### src/rtl/lsu_pkg.sv
// Shared constants and types for the load/store unit.
package lsu_pkg;

    localparam int unsigned XLEN     = 32;
    localparam int unsigned FUNCT3_W = 3;
    localparam int unsigned WR_W     = 2;

    // RISC-V funct3 encodings for loads and stores
    localparam logic [FUNCT3_W-1:0] OP_LB  = 3'd0;
    localparam logic [FUNCT3_W-1:0] OP_LH  = 3'd1;
    localparam logic [FUNCT3_W-1:0] OP_LW  = 3'd2;
    localparam logic [FUNCT3_W-1:0] OP_LBU = 3'd4;
    localparam logic [FUNCT3_W-1:0] OP_LHU = 3'd5;
    localparam logic [FUNCT3_W-1:0] OP_SB  = 3'd0;
    localparam logic [FUNCT3_W-1:0] OP_SH  = 3'd1;
    localparam logic [FUNCT3_W-1:0] OP_SW  = 3'd2;

    // Memory write size codes
    localparam logic [WR_W-1:0] WR_NONE = 2'd0;
    localparam logic [WR_W-1:0] WR_BYTE = 2'd1;
    localparam logic [WR_W-1:0] WR_HALF = 2'd2;
    localparam logic [WR_W-1:0] WR_WORD = 2'd3;

    typedef enum logic [2:0] {
        IDLE = 3'd0,
        RD   = 3'd1,
        CAP  = 3'd2,
        WR   = 3'd3,
        RESP = 3'd4
    } lsu_state_e;

endpackage

### src/rtl/load_store_unit.sv
// Single-outstanding load/store unit: fault check, byte/half/word access, load extension.
module load_store_unit
    import lsu_pkg::*;
#(
    parameter int unsigned SIZE = 1024
) (
    input  logic                clk,
    input  logic                rst_n,
    input  logic                req_valid,
    output logic                req_ready,
    input  logic                req_we,
    input  logic [FUNCT3_W-1:0] req_op,
    input  logic [XLEN-1:0]     req_addr,
    input  logic [XLEN-1:0]     req_wdata,
    output logic                resp_valid,
    input  logic                resp_ready,
    output logic [XLEN-1:0]     resp_rdata,
    output logic                resp_fault,
    output logic [XLEN-1:0]     mem_rd_addr,
    input  logic [XLEN-1:0]     mem_rd_data,
    output logic [WR_W-1:0]     mem_wr,
    output logic [XLEN-1:0]     mem_wr_addr,
    output logic [XLEN-1:0]     mem_wr_data
);

    lsu_state_e          state;
    logic [FUNCT3_W-1:0] op_q;

    logic [2:0]          nbytes_c;
    logic [WR_W-1:0]     wr_size_c;
    logic [XLEN-1:0]     wdata_c;
    logic                misalign_c;
    logic                illegal_c;
    logic [XLEN:0]       end_addr_c;
    logic                fault_c;
    logic [XLEN-1:0]     ext_c;

    // Access size, write code, masked store data and alignment from the request funct3
    always_comb begin
        nbytes_c   = 3'd1;
        wr_size_c  = WR_BYTE;
        wdata_c    = {24'b0, req_wdata[7:0]};
        misalign_c = 1'b0;
        case (req_op[1:0])
            2'd1: begin
                nbytes_c   = 3'd2;
                wr_size_c  = WR_HALF;
                wdata_c    = {16'b0, req_wdata[15:0]};
                misalign_c = req_addr[0];
            end
            2'd2: begin
                nbytes_c   = 3'd4;
                wr_size_c  = WR_WORD;
                wdata_c    = req_wdata;
                misalign_c = |req_addr[1:0];
            end
            default: ;
        endcase
    end

    // Reserved funct3 values, and unsigned-load encodings used as stores
    always_comb begin
        case (req_op)
            OP_LB, OP_LH, OP_LW: illegal_c = 1'b0;
            OP_LBU, OP_LHU:      illegal_c = req_we;
            default:             illegal_c = 1'b1;
        endcase
    end

    // One extra bit so addresses near 2^32 cannot wrap past the range check
    assign end_addr_c = {1'b0, req_addr} + (XLEN+1)'(nbytes_c);
    assign fault_c    = illegal_c | misalign_c | (end_addr_c > (XLEN+1)'(SIZE));

    // Sign/zero extension of the captured memory word for the pending load
    always_comb begin
        case (op_q)
            OP_LB:   ext_c = {{24{mem_rd_data[7]}}, mem_rd_data[7:0]};
            OP_LH:   ext_c = {{16{mem_rd_data[15]}}, mem_rd_data[15:0]};
            OP_LBU:  ext_c = {24'b0, mem_rd_data[7:0]};
            OP_LHU:  ext_c = {16'b0, mem_rd_data[15:0]};
            default: ext_c = mem_rd_data;
        endcase
    end

    // Request/response FSM with all outputs registered
    always_ff @(posedge clk or negedge rst_n) begin
        if (!rst_n) begin
            state       <= IDLE;
            op_q        <= '0;
            req_ready   <= 1'b1;
            resp_valid  <= 1'b0;
            resp_rdata  <= '0;
            resp_fault  <= 1'b0;
            mem_rd_addr <= '0;
            mem_wr      <= WR_NONE;
            mem_wr_addr <= '0;
            mem_wr_data <= '0;
        end else begin
            case (state)
                IDLE: begin
                    if (req_valid) begin
                        op_q      <= req_op;
                        req_ready <= 1'b0;
                        if (fault_c) begin
                            state      <= RESP;
                            resp_valid <= 1'b1;
                            resp_fault <= 1'b1;
                            resp_rdata <= '0;
                        end else if (req_we) begin
                            state       <= WR;
                            mem_wr      <= wr_size_c;
                            mem_wr_addr <= req_addr;
                            mem_wr_data <= wdata_c;
                        end else begin
                            state       <= RD;
                            mem_rd_addr <= req_addr;
                        end
                    end
                end
                RD: begin
                    state <= CAP;
                end
                CAP: begin
                    state      <= RESP;
                    resp_valid <= 1'b1;
                    resp_fault <= 1'b0;
                    resp_rdata <= ext_c;
                end
                WR: begin
                    state      <= RESP;
                    mem_wr     <= WR_NONE;
                    resp_valid <= 1'b1;
                    resp_fault <= 1'b0;
                    resp_rdata <= '0;
                end
                RESP: begin
                    if (resp_ready) begin
                        state      <= IDLE;
                        resp_valid <= 1'b0;
                        req_ready  <= 1'b1;
                    end
                end
                default: begin
                    state      <= IDLE;
                    mem_wr     <= WR_NONE;
                    resp_valid <= 1'b0;
                    req_ready  <= 1'b1;
                end
            endcase
        end
    end

endmodule

### config.mk
export PLATFORM = ihp-sg13g2
export DESIGN_NAME = load_store_unit
export DESIGN_NICKNAME = d
export VERILOG_FILES = /design/src/rtl/lsu_pkg.sv /design/src/rtl/load_store_unit.sv
export SDC_FILE = /design/constraint.sdc
export NUM_CORES = 1
export LEC_CHECK = 0
export BUFFER_PORTS_ARGS = -buffer_cell sg13g2_buf_2
export CORE_MARGIN = 18
export CORE_UTILIZATION = 42
export CTS_CLUSTER_SIZE = 5
export DETAILED_ROUTE_END_ITERATION = 10
export PLACE_DENSITY = 0.7
export SLEW_MARGIN = 5
export SYNTH_ARGS = -nofsm -noshare
export SYNTH_HDL_FRONTEND = slang
export SYNTH_SLANG_ARGS = --single-unit
export TNS_END_PERCENT = 10
### constraint.sdc
create_clock -name clk -period 4.1 [get_ports clk]
set_input_delay 0.205 -clock clk [delete_from_list [all_inputs] [get_ports clk]]
set_output_delay 0.205 -clock clk [all_outputs]
set_load 0.05 [all_outputs]
==> results of run 1 <==
==> state kept, by name, summed over array words and instances, names as in the netlist <==
signal / cells
req_ready: 1
mem_rd_addr: 32
resp_fault: 1
mem_wr: 2
resp_rdata: 32
mem_wr_data: 32
resp_valid: 1
mem_wr_addr: 32
state: 3
op_q: 3
==> stage by stage <==
| step | std cells | total power, W | setup slack (ns) | hold slack, ns | instance area (µm²) |
|---|---|---|---|---|---|
| final | 837 | 0.00370 | 1.63 | 0.0209 | 14700 |
| after global routing | 837 | 0.00380 | 1.40 | 0.00326 | 14700 |
| after CTS | 835 | 0.00371 | 1.59 | 0.00212 | 14600 |
| after detailed placement | 771 | 0.00206 | 1.20 | 0.264 | 13000 |
| after global placement | 771 | 0.00206 | 1.37 | 0.264 | 13000 |
| after floorplan | 517 | 0.00198 | 2.26 | 0.292 | 10900 |
==> final timing paths <==
check	from	endpoint	cells past startpoint
max reg2reg	state[1]	mem_wr_data[26]	7
max	req_op[0]	mem_wr_data[26]	12
min reg2reg	mem_wr_addr[20]	mem_wr_addr[20]	1
min in group asynchronous	rst_n	resp_rdata[31]	1
min	mem_rd_data[7]	resp_rdata[7]	3
max in group asynchronous	rst_n	mem_rd_addr[15]	6
==> placed cells by master (no fill, tap or decap), drive strengths merged, types with 3 or more instances in the layout <==
cell / netlist / routed
nor4: 3 / 3
inv: 5 / 16
dfrbpq: 139 / 139
mux2: 58 / 58
or4: 3 / 3
nand3: 5 / 5
and4: 3 / 3
nor3: 5 / 5
a21oi: 9 / 9
nor2: 8 / 8
and2: 90 / 90
o21ai: 61 / 61
nand2b: 9 / 9
a21o: 13 / 13
nor2b: 6 / 6
buf: 39 / 342
dlygate4sd3: 0 / 6
nand2: 44 / 44
nand4: 7 / 7
==> power breakdown <==
group | internal, W | switching (W) | total (W)
Clock | 0.00116 | 0.000480 | 0.00164
Sequential | 0.00186 | 0.0000126 | 0.00187
Combinational | 0.0000767 | 0.000106 | 0.000183
Total | 0.00310 | 0.000599 | 0.00370
==> area by class of cell <==
class	instances	area, µm²
inverters	5	27.2
clock inverters	11	59.9
flip-flops and latches	139	6810
multi-input cells	334	3610
fillers	1321	10900
clock buffers	49	1500
repair buffers	299	2660
==> per-layer routing <==
layer	global-route usage [%]	wire (µm)
Metal3	14.0	11400
Metal4	0	208
Metal2	20.9	13300
Metal5	0	24
==> worst reg2reg max path, stage delays in order (launching register included) <==
cell and delay (ns):
dfrbpq_1 0.21, nor2_1 0.15, and2_1 0.24, nand4_1 0.42, buf_2 0.24, buf_2 0.14
buf_1 0.19, mux2_1 0.18
==> kinds of logic after synthesis <==
group           Yosys count  synth area share [%]
compound gates           85                  7.63
xor+xnor                  1                 0.133
buf+inv                  44                  4.71
flops                   139                  62.2
mux                      58                  9.62
simple gates            190                  15.7
==> impl_metrics.json, run 1 <==
{
  "violations": "fanout limit",
  "final_antenna_net_count": 0,
  "antenna_found_initial": 0,
  "grt_setup_unrepaired": "false",
  "arrival_ns": 2.71,
  "grt_usage_pct": 8.54,
  "dieArea_um2": 39000,
  "cp-start-kind": "primary input",
  "cp_top_family": "simple AND/OR/NAND/NOR gates",
  "portBuffers": 236,
  "maxCapViolations": 0,
  "via_per_inst": 5.70,
  "io_pins": 237,
  "drc": 0,
  "outcome": "finished, violations left",
  "synth.net_count": 621,
  "ys.flop_type": "dfrbpq_1",
  "synth_top_cell_area_share_pct": 62.2,
  "path_max_fanout": 8,
  "tns_ns": 0,
  "cts_resized": 0,
  "synth_cells": 517,
  "cpPeakStageDelay_ns": 0.48,
  "routed_wl_mm": 25.0,
  "diodes": 0,
  "syn_area_per_cell_um2": 21.2,
  "min_period_over_period_pct": 60.1,
  "vias": 4771,
  "dp_hpwl_mm": 19.9,
  "synthDistinctLibCells": 31,
  "cts_max_level": 5,
  "r2r_slack_ns": 2.22,
  "crit_path_frequent_cell": "buf_2",
  "firstDrtPassIters": 4,
  "layout-drive-gt1-share_pct": 34.8,
  "yosys_warnings": 1,
  "insertion_delay_ns": 0.37,
  "clk_pin_slew_worst_paths_ns": 0.03,
  "ctsHoldBuffers": 4,
  "fp.dieH_um": 197,
  "drt-initial-drc-count": 210,
  "drv_fanout": 1,
  "cts_root_buf": "buf_8",
  "crit_type": "in2reg",
  "slew-limit-headroom_pct": 82.4,
  "worstPathCellList": "buf_2 -> buf_1 -> nor2b_2 -> a221oi_1 -> nor4_2 -> mux2_1 -> a221oi_1 -> nand4_1 -> buf_2 -> buf_2 -> buf_1 -> mux2_1",
  "clock_path_buffers": 3,
  "taps": 0,
  "skew_ns": 0.00527,
  "gp_congestion": 0.577,
  "ir_drop_v": 0.00217,
  "grt_pass1_vias": 5142,
  "core_um2": 25500,
  "power_density_nw_per_um2": 252,
  "yosys_register_bits": 139,
  "nNetsFinal": 932,
  "start_util_pct": 42.9,
  "final_hold_viol_count": 0,
  "slowest_stage": "nand4_1",
  "post-route-min-period_ns": 2.47,
  "cts_tree": "built",
  "worst_slew_pin_slew_ns": 0.440,
  "cts_made_buffers": 49,
  "drt-wirelength-per-cell_um": 29.8,
  "crit_required_ns": 4.35,
  "fmax_mhz": 406,
  "yosys.area.top_type": "dfrbpq_1",
  "fin_util_pct": 57.5,
  "clock_sinks": 139,
  "grt_max_degree": 17,
  "p_leak_nw": 799,
  "slew_violations": 0,
  "die_x_um": 197,
  "post-cts-setup-buffers": 0,
  "ys_seq_area_share_pct": 62.2,
  "synth_common_cells": "139 x dfrbpq_1, 90 x and2_1, 61 x o21ai_1",
  "num_rows": 42,
  "synthTopCellsByArea": "dfrbpq_1 62%, mux2_1 9.6%, and2_1 7.5%, o21ai_1 5.1%, nand2_1 2.9%",
  "setup_viol": 0,
  "grt_remaining_overflow": 0,
  "syn_area_um2": 10900,
  "hold_class": "in2reg",
  "yosysMostFrequentCell": "dfrbpq_1",
  "grt_pass1_wl_mm": 37.7,
  "cp-end-kind": "flip-flop",
  "crit_buf_inv": 5,
  "syn_to_final_growth_pct": 34.1
}
Note: power is estimated with default switching activity, not from simulation.
==> inputs of run 2 (changes only) <==
--- a/config.mk
+++ b/config.mk
@@ -5,12 +5,13 @@
 export SDC_FILE = /design/constraint.sdc
 export NUM_CORES = 1
 export LEC_CHECK = 0
+export ABC_AREA = 1
 export BUFFER_PORTS_ARGS = -buffer_cell sg13g2_buf_2
 export CORE_MARGIN = 18
 export CORE_UTILIZATION = 42
 export CTS_CLUSTER_SIZE = 5
 export DETAILED_ROUTE_END_ITERATION = 10
-export PLACE_DENSITY = 0.7
+export PLACE_DENSITY = 0.69
 export SLEW_MARGIN = 5
 export SYNTH_ARGS = -nofsm -noshare
 export SYNTH_HDL_FRONTEND = slang
==> constraint.sdc (replaced) <==
create_clock -name clk -period 2.4 [get_ports clk]
set_input_delay 0.12 -clock clk [delete_from_list [all_inputs] [get_ports clk]]
set_output_delay 0.12 -clock clk [all_outputs]
set_load 0.05 [all_outputs]
==> impl_metrics.json, run 2 <==
{
  "core_um2": 26800,
  "clock_path_buffers": 3,
  "skew_ns": 0.00590,
  "synthTopCellsByArea": "dfrbpq_1 59%, nand2_1 15%, nand3_1 4.7%, nor2b_1 4.2%, o21ai_1 3.3%",
  "maxCapViolations": 0,
  "violations": "fanout limit",
  "firstDrtPassIters": 5,
  "critical_path_cell_count": 17,
  "nNetsFinal": 1192,
  "outcome": "finished, violations left",
  "r2r_slack_ns": 0.68,
  "r2r-end": "mem_rd_addr[29]",
  "clk_pin_slew_worst_paths_ns": 0.02,
  "via_per_inst": 5.23,
  "antenna_found_initial": 0,
  "layout_common_cells": "240 x buf_2, 234 x nand2_1, 139 x dfrbpq_1",
  "clock_sinks": 139,
  "grt_remaining_overflow": 0,
  "power_w": 0.00670,
  "synth_common_cells": "234 x nand2_1, 139 x dfrbpq_1, 60 x nand3_1",
  "crit_type": "in2reg",
  "yosys.area.top_type": "dfrbpq_1",
  "grt_usage_pct": 9.10,
  "worst_slack_ns": 0.330,
  "cpPeakStageDelay_ns": 0.35,
  "power.switching_w": 0.00127,
  "cts_root_buf": "buf_8",
  "pre_cts_ws_ns": 0.326,
  "synthDistinctLibCells": 27,
  "p_sw_share_pct": 18.9,
  "routed_wl_mm": 27.9,
  "setup_viol": 0,
  "syn_area_per_cell_um2": 16.3,
  "cp-start-kind": "primary input",
  "drc": 0,
  "ir_drop_v": 0.00389,
  "syn_to_final_growth_pct": 41.1,
  "nFillCells": 1388,
  "yosys_register_bits": 139,
  "diodes": 0,
  "worst_slew_pin_slew_ns": 0.397,
  "drt-wirelength-per-cell_um": 25.4,
  "pwr-share-comb_pct": 9.5,
  "num_rows": 43,
  "insertion_delay_ns": 0.37,
  "worstPathCellList": "dlygate4sd3_1 -> buf_2 -> nand2_1 -> nor2_1 -> nand2_1 -> nor2_2 -> nand2_2 -> nor2_2 -> nand3_1 -> nor2_2 -> nand3_1 -> nand2_2 -> nand3_1 -> nor2b_1 -> buf_8 -> buf_1 -> nor2b_1",
  "synth.net_count": 810,
  "endpoint": "mem_rd_addr[29]",
  "slew-limit-headroom_pct": 84.2,
  "vias": 5738,
  "grt_setup_unrepaired": "false",
  "slew_violations": 0,
  "fin_hold_ws_ns": 0.0173,
  "ys.flop_type": "dfrbpq_1",
  "clkPwrFrac_pct": 42.1,
  "fin_util_pct": 60.4,
  "cp_top_family": "simple AND/OR/NAND/NOR gates",
  "post-route-min-period_ns": 2.07,
  "cts_max_level": 5,
  "die_x_um": 201,
  "crit_required_ns": 2.64,
  "p_leak_nw": 793,
  "taps": 0,
  "path_max_fanout": 7,
  "grt_pass1_vias": 6132,
  "fmax_mhz": 483,
  "crit_buf_inv": 4,
  "grt_pass1_wl_mm": 41.7,
  "synth_top_cell_area_share_pct": 59.3,
  "layout-drive-gt1-share_pct": 27.8,
  "drv_fanout": 1,
  "gp_congestion": 0.573,
  "power_density_nw_per_um2": 413,
  "p_int_w": 0.00543,
  "io_pins": 237,
  "grt_max_degree": 17,
  "worstRegToRegCells": 9,
  "final_antenna_net_count": 0,
  "final_hold_viol_count": 0,
  "crit_start": "req_addr[7]",
  "cts_made_buffers": 49,
  "seqPwrFrac_pct": 48.5,
  "yosys_warnings": 1,
  "drt-initial-drc-count": 229,
  "tns_ns": 0,
  "cp-end-kind": "flip-flop",
  "portBuffers": 236,
  "cts_resized": 0,
  "syn_area_um2": 11500,
  "ys_seq_area_share_pct": 59.3,
  "timing.rr.start": "state[0]",
  "dp_hpwl_mm": 21.0,
  "fp.dieH_um": 201,
  "dieArea_um2": 40600,
  "cts_tree": "built",
  "min_period_over_period_pct": 86.2,
  "hold_class": "in2reg",
  "yosysMostFrequentCell": "nand2_1",
  "arrival_ns": 2.31,
  "slowest_stage": "dlygate4sd3_1",
  "final_common_cell": "buf_2",
  "synth_cells": 706,
  "start_util_pct": 42.8
}
[run 2: cell count changes after synthesis, sizes merged, moves of 4 or more]
cell / change
nor2b: +48
a21o: -13
nor2: +16
nand4: -4
and2: -68
nand3: +55
buf: -4
o21ai: -19
nand2: +193
inv: +54
mux2: -58
[run 2: worst register-to-register path: stages, from the launching register on]
cell	delay (ns)
dfrbpq_1	0.20
nor2_1	0.12
nand2_1	0.17
inv_1	0.12
nand2_1	0.23
nor2_1	0.09
nor2b_1	0.29
buf_8	0.16
buf_1	0.14
nor2b_1	0.07
[run 2: logic make-up after synthesis]
family / after synthesis / share of synthesized area [%]
and+or+nand+nor: 421 / 29.8
DFF: 139 / 59.3
buffers and inverters: 94 / 6.77
AOI/OAI and AO/OA: 52 / 4.17
[run 2: metrics by stage]
| stage | area (µm²) | std cells |
|---|---|---|
| after floorplan | 11500 | 706 |
| after global placement | 13800 | 982 |
| after detailed placement | 13800 | 982 |
| after CTS | 16200 | 1096 |
| after global routing | 16200 | 1097 |
| final | 16200 | 1097 |
[run 2: layer usage]
layer	vias to the layer above	part of all wire (%)	wire length [µm]	GRT usage, %
Metal1	3113	-	-	-
Metal2	2564	54	15000	22.2
Metal3	61	45	12600	14.8
Metal4	0	1.4	385	0.176
Metal5	-	0	0	0
[run 2: cell type report]
cell class,instances,area [µm²],share of cell area [%]
clock inverters,11,59.9,0.369
flip-flops and latches,139,6810,42.0
multi-input cells,473,3900,24.1
repair buffers,366,3610,22.2
clock buffers,49,1500,9.28
inverters,59,330,2.04
[run 2: power by group through the flow]
| stage | clock [W] | combinational [W] | sequential (W) |
|---|---|---|---|
| floorplan | 0 | 0.000353 | 0.00331 |
| global placement | 0 | 0.000573 | 0.00327 |
| detailed placement | 0 | 0.000574 | 0.00327 |
| CTS | 0.00285 | 0.000633 | 0.00325 |
| global route | 0.00297 | 0.000701 | 0.00325 |
| finish | 0.00282 | 0.000636 | 0.00325 |
[run 2: worst min path at each step]
stage	depth (start not counted)	to	slack, ns	from
after detailed placement	1	mem_rd_addr[10]	0.27	mem_rd_addr[10]
after global placement	1	mem_rd_addr[10]	0.27	mem_rd_addr[10]
final	4	mem_wr_data[22]	0.02	req_wdata[22]
after floorplan	0	mem_rd_addr[0]	0.22	rst_n
after CTS	4	mem_wr_data[14]	0.003	req_wdata[14]
after global routing	5	resp_rdata[9]	0.02	mem_rd_data[9]
[run 2: timing repair]
item	4_1_cts	5_1_grt
endpoints found under the hold margin	64	1
endpoints found under the setup margin	0	0
setup buffers	0	0
hold buffers	54	1
==> inputs of run 3 (changes only) <==
--- a/config.mk
+++ b/config.mk
@@ -7,11 +7,13 @@
 export LEC_CHECK = 0
 export ABC_AREA = 1
 export BUFFER_PORTS_ARGS = -buffer_cell sg13g2_buf_2
+export CELL_PAD_IN_SITES_DETAIL_PLACEMENT = 0
+export CELL_PAD_IN_SITES_GLOBAL_PLACEMENT = 2
 export CORE_MARGIN = 18
-export CORE_UTILIZATION = 42
+export CORE_UTILIZATION = 32
 export CTS_CLUSTER_SIZE = 5
 export DETAILED_ROUTE_END_ITERATION = 10
-export PLACE_DENSITY = 0.69
+export PLACE_DENSITY_LB_ADDON = 0.1
 export SLEW_MARGIN = 5
 export SYNTH_ARGS = -nofsm -noshare
 export SYNTH_HDL_FRONTEND = slang
==> impl_metrics.json, run 3 (synthesis results as in run 2) <==
{
  "drt-initial-drc-count": 232,
  "drc": 0,
  "layout_common_cells": "239 x buf_2, 234 x nand2_1, 139 x dfrbpq_1",
  "clk_pin_slew_worst_paths_ns": 0.03,
  "start_util_pct": 32.8,
  "hold_class": "in2reg",
  "firstDrtPassIters": 4,
  "cp_top_family": "simple AND/OR/NAND/NOR gates",
  "tns_ns": 0,
  "diodes": 0,
  "gp_congestion": 0.556,
  "wl_metal3_mm": 14.0,
  "final_antenna_net_count": 0,
  "layoutNonFillerInstCount": 1109,
  "setup_viol": 0,
  "grt_usage_pct": 7.82,
  "antenna_found_initial": 0,
  "grt_max_degree": 17,
  "cts_tree": "built",
  "highest_layer": "Metal4",
  "slew-limit-headroom_pct": 88.2,
  "crit_type": "in2reg",
  "metal2_length_mm": 15.7,
  "io_pins": 237,
  "place_inst": 987,
  "cp-start-kind": "primary input",
  "drt-wirelength-per-cell_um": 27.1,
  "path_max_fanout": 8,
  "grt_setup_unrepaired": "false",
  "slowest_stage": "dlygate4sd3_1",
  "final_hold_viol_count": 0,
  "clock_sinks": 139,
  "dieArea_um2": 50800,
  "die_x_um": 225,
  "cts_root_buf": "buf_8",
  "syn_to_final_growth_pct": 42.1,
  "via_per_inst": 5.21,
  "core_um2": 35000,
  "fmax_mhz": 472,
  "num_rows": 49,
  "worst_slew_pin_slew_ns": 0.296,
  "final_common_cell": "buf_2",
  "min_period_over_period_pct": 88.2,
  "vias": 5779,
  "wl_metal4_um": 380,
  "fp.dieH_um": 225,
  "power_density_nw_per_um2": 414,
  "grt_remaining_overflow": 0,
  "cts_made_buffers": 49,
  "routed_wl_mm": 30.1,
  "portBuffers": 236,
  "grt_pass1_vias": 6397,
  "crit_buf_inv": 5,
  "nNetsFinal": 1204,
  "cpPeakStageDelay_ns": 0.35,
  "nFillCells": 2133,
  "insertion_delay_ns": 0.38,
  "maxCapViolations": 0,
  "arrival_ns": 2.38,
  "p_leak_nw": 1280,
  "grt_pass1_wl_mm": 45.6,
  "worstPathCellList": "dlygate4sd3_1 -> buf_2 -> nand2_1 -> nor2_1 -> nand2_1 -> nor2_2 -> nand2_2 -> nor2_2 -> nand3_1 -> nor2_2 -> nand3_1 -> nand2_2 -> nand3_1 -> nor2_2 -> buf_1 -> buf_1 -> buf_1 -> nand3_1 -> nand2_1",
  "ir_drop_v": 0.00842,
  "cts_resized": 0,
  "dp_hpwl_mm": 23.6,
  "fin_util_pct": 46.6,
  "taps": 0,
  "clock_path_buffers": 3,
  "cp-end-kind": "flip-flop",
  "layout-drive-gt1-share_pct": 27.4,
  "crit_required_ns": 2.66,
  "cts_max_level": 5,
  "slew_violations": 0,
  "drv_fanout": 1,
  "skew_ns": 0.0149,
  "fin_hold_ws_ns": 0.0210,
  "outcome": "finished, violations left",
  "post-route-min-period_ns": 2.12,
  "violations": "fanout limit"
}
==> run 3: cell count changes in the layout (fill, tap and decap cells not counted), sizes merged <==
cell         change
buf              +8
dlygate4sd3      +4
==> run 3: worst min-delay path, stage by stage <==
cell	delay, ns
buf_2	0.06
nor2b_1	0.08
nand3_1	0.05
nand2_1	0.04
==> run 3: layout make-up <==
class	count	area, µm²	area share, %
clock buffers	49	1500	9.21
clock inverters	11	59.9	0.367
inverters	59	330	2.02
multi-input cells	473	3900	23.9
flip-flops and latches	139	6810	41.7
repair buffers	378	3720	22.8
==> run 3: what timing repair did <==
action	CTS	global route
setup buffers	0	3
hold buffers	58	1
hold endpoints to repair	66	1
endpoints found under the setup margin	0	1
==> run 3: worst paths after layout <==
path | to | start | slack [ns] | depth (start not counted)
setup reg to reg | mem_rd_addr[5] | state[0] | 0.66 | 10
hold / removal | mem_wr_data[12] | req_wdata[12] | 0.02 | 4
max in group asynchronous | mem_rd_addr[8] | rst_n | 1.66 | 4
hold reg to reg | mem_rd_addr[22] | mem_rd_addr[22] | 0.27 | 1
setup / recovery | mem_wr_data[23] | req_addr[9] | 0.28 | 19
min in group asynchronous | mem_wr_data[13] | rst_n | 0.13 | 2
==> run 3: routing by layer <==
metal | up-vias | global-route usage [%]
Metal4 | 0 | 0
Metal3 | 49 | 13.2
Metal1 | 3135 | -
Metal5 | - | 0
Metal2 | 2595 | 18.7
==> run 3: power breakdown <==
group / total, W / internal, W / switching [W]
clock: 0.00285 / 0.00199 / 0.000864
combinational: 0.000665 / 0.000244 / 0.000421
sequential: 0.00324 / 0.00321 / 0.0000287
total: 0.00676 / 0.00544 / 0.00131
==> run 3: per-stage QoR <==
stage	total power (W)	setup slack, ns	cell area (µm²)
CTS	0.00680	0.215	16300
floorplan	0.00366	0.937	11500
detailed placement	0.00388	0.257	13800
global route	0.00700	0.0584	16300
global placement	0.00388	0.287	13800
finish	0.00676	0.282	16300
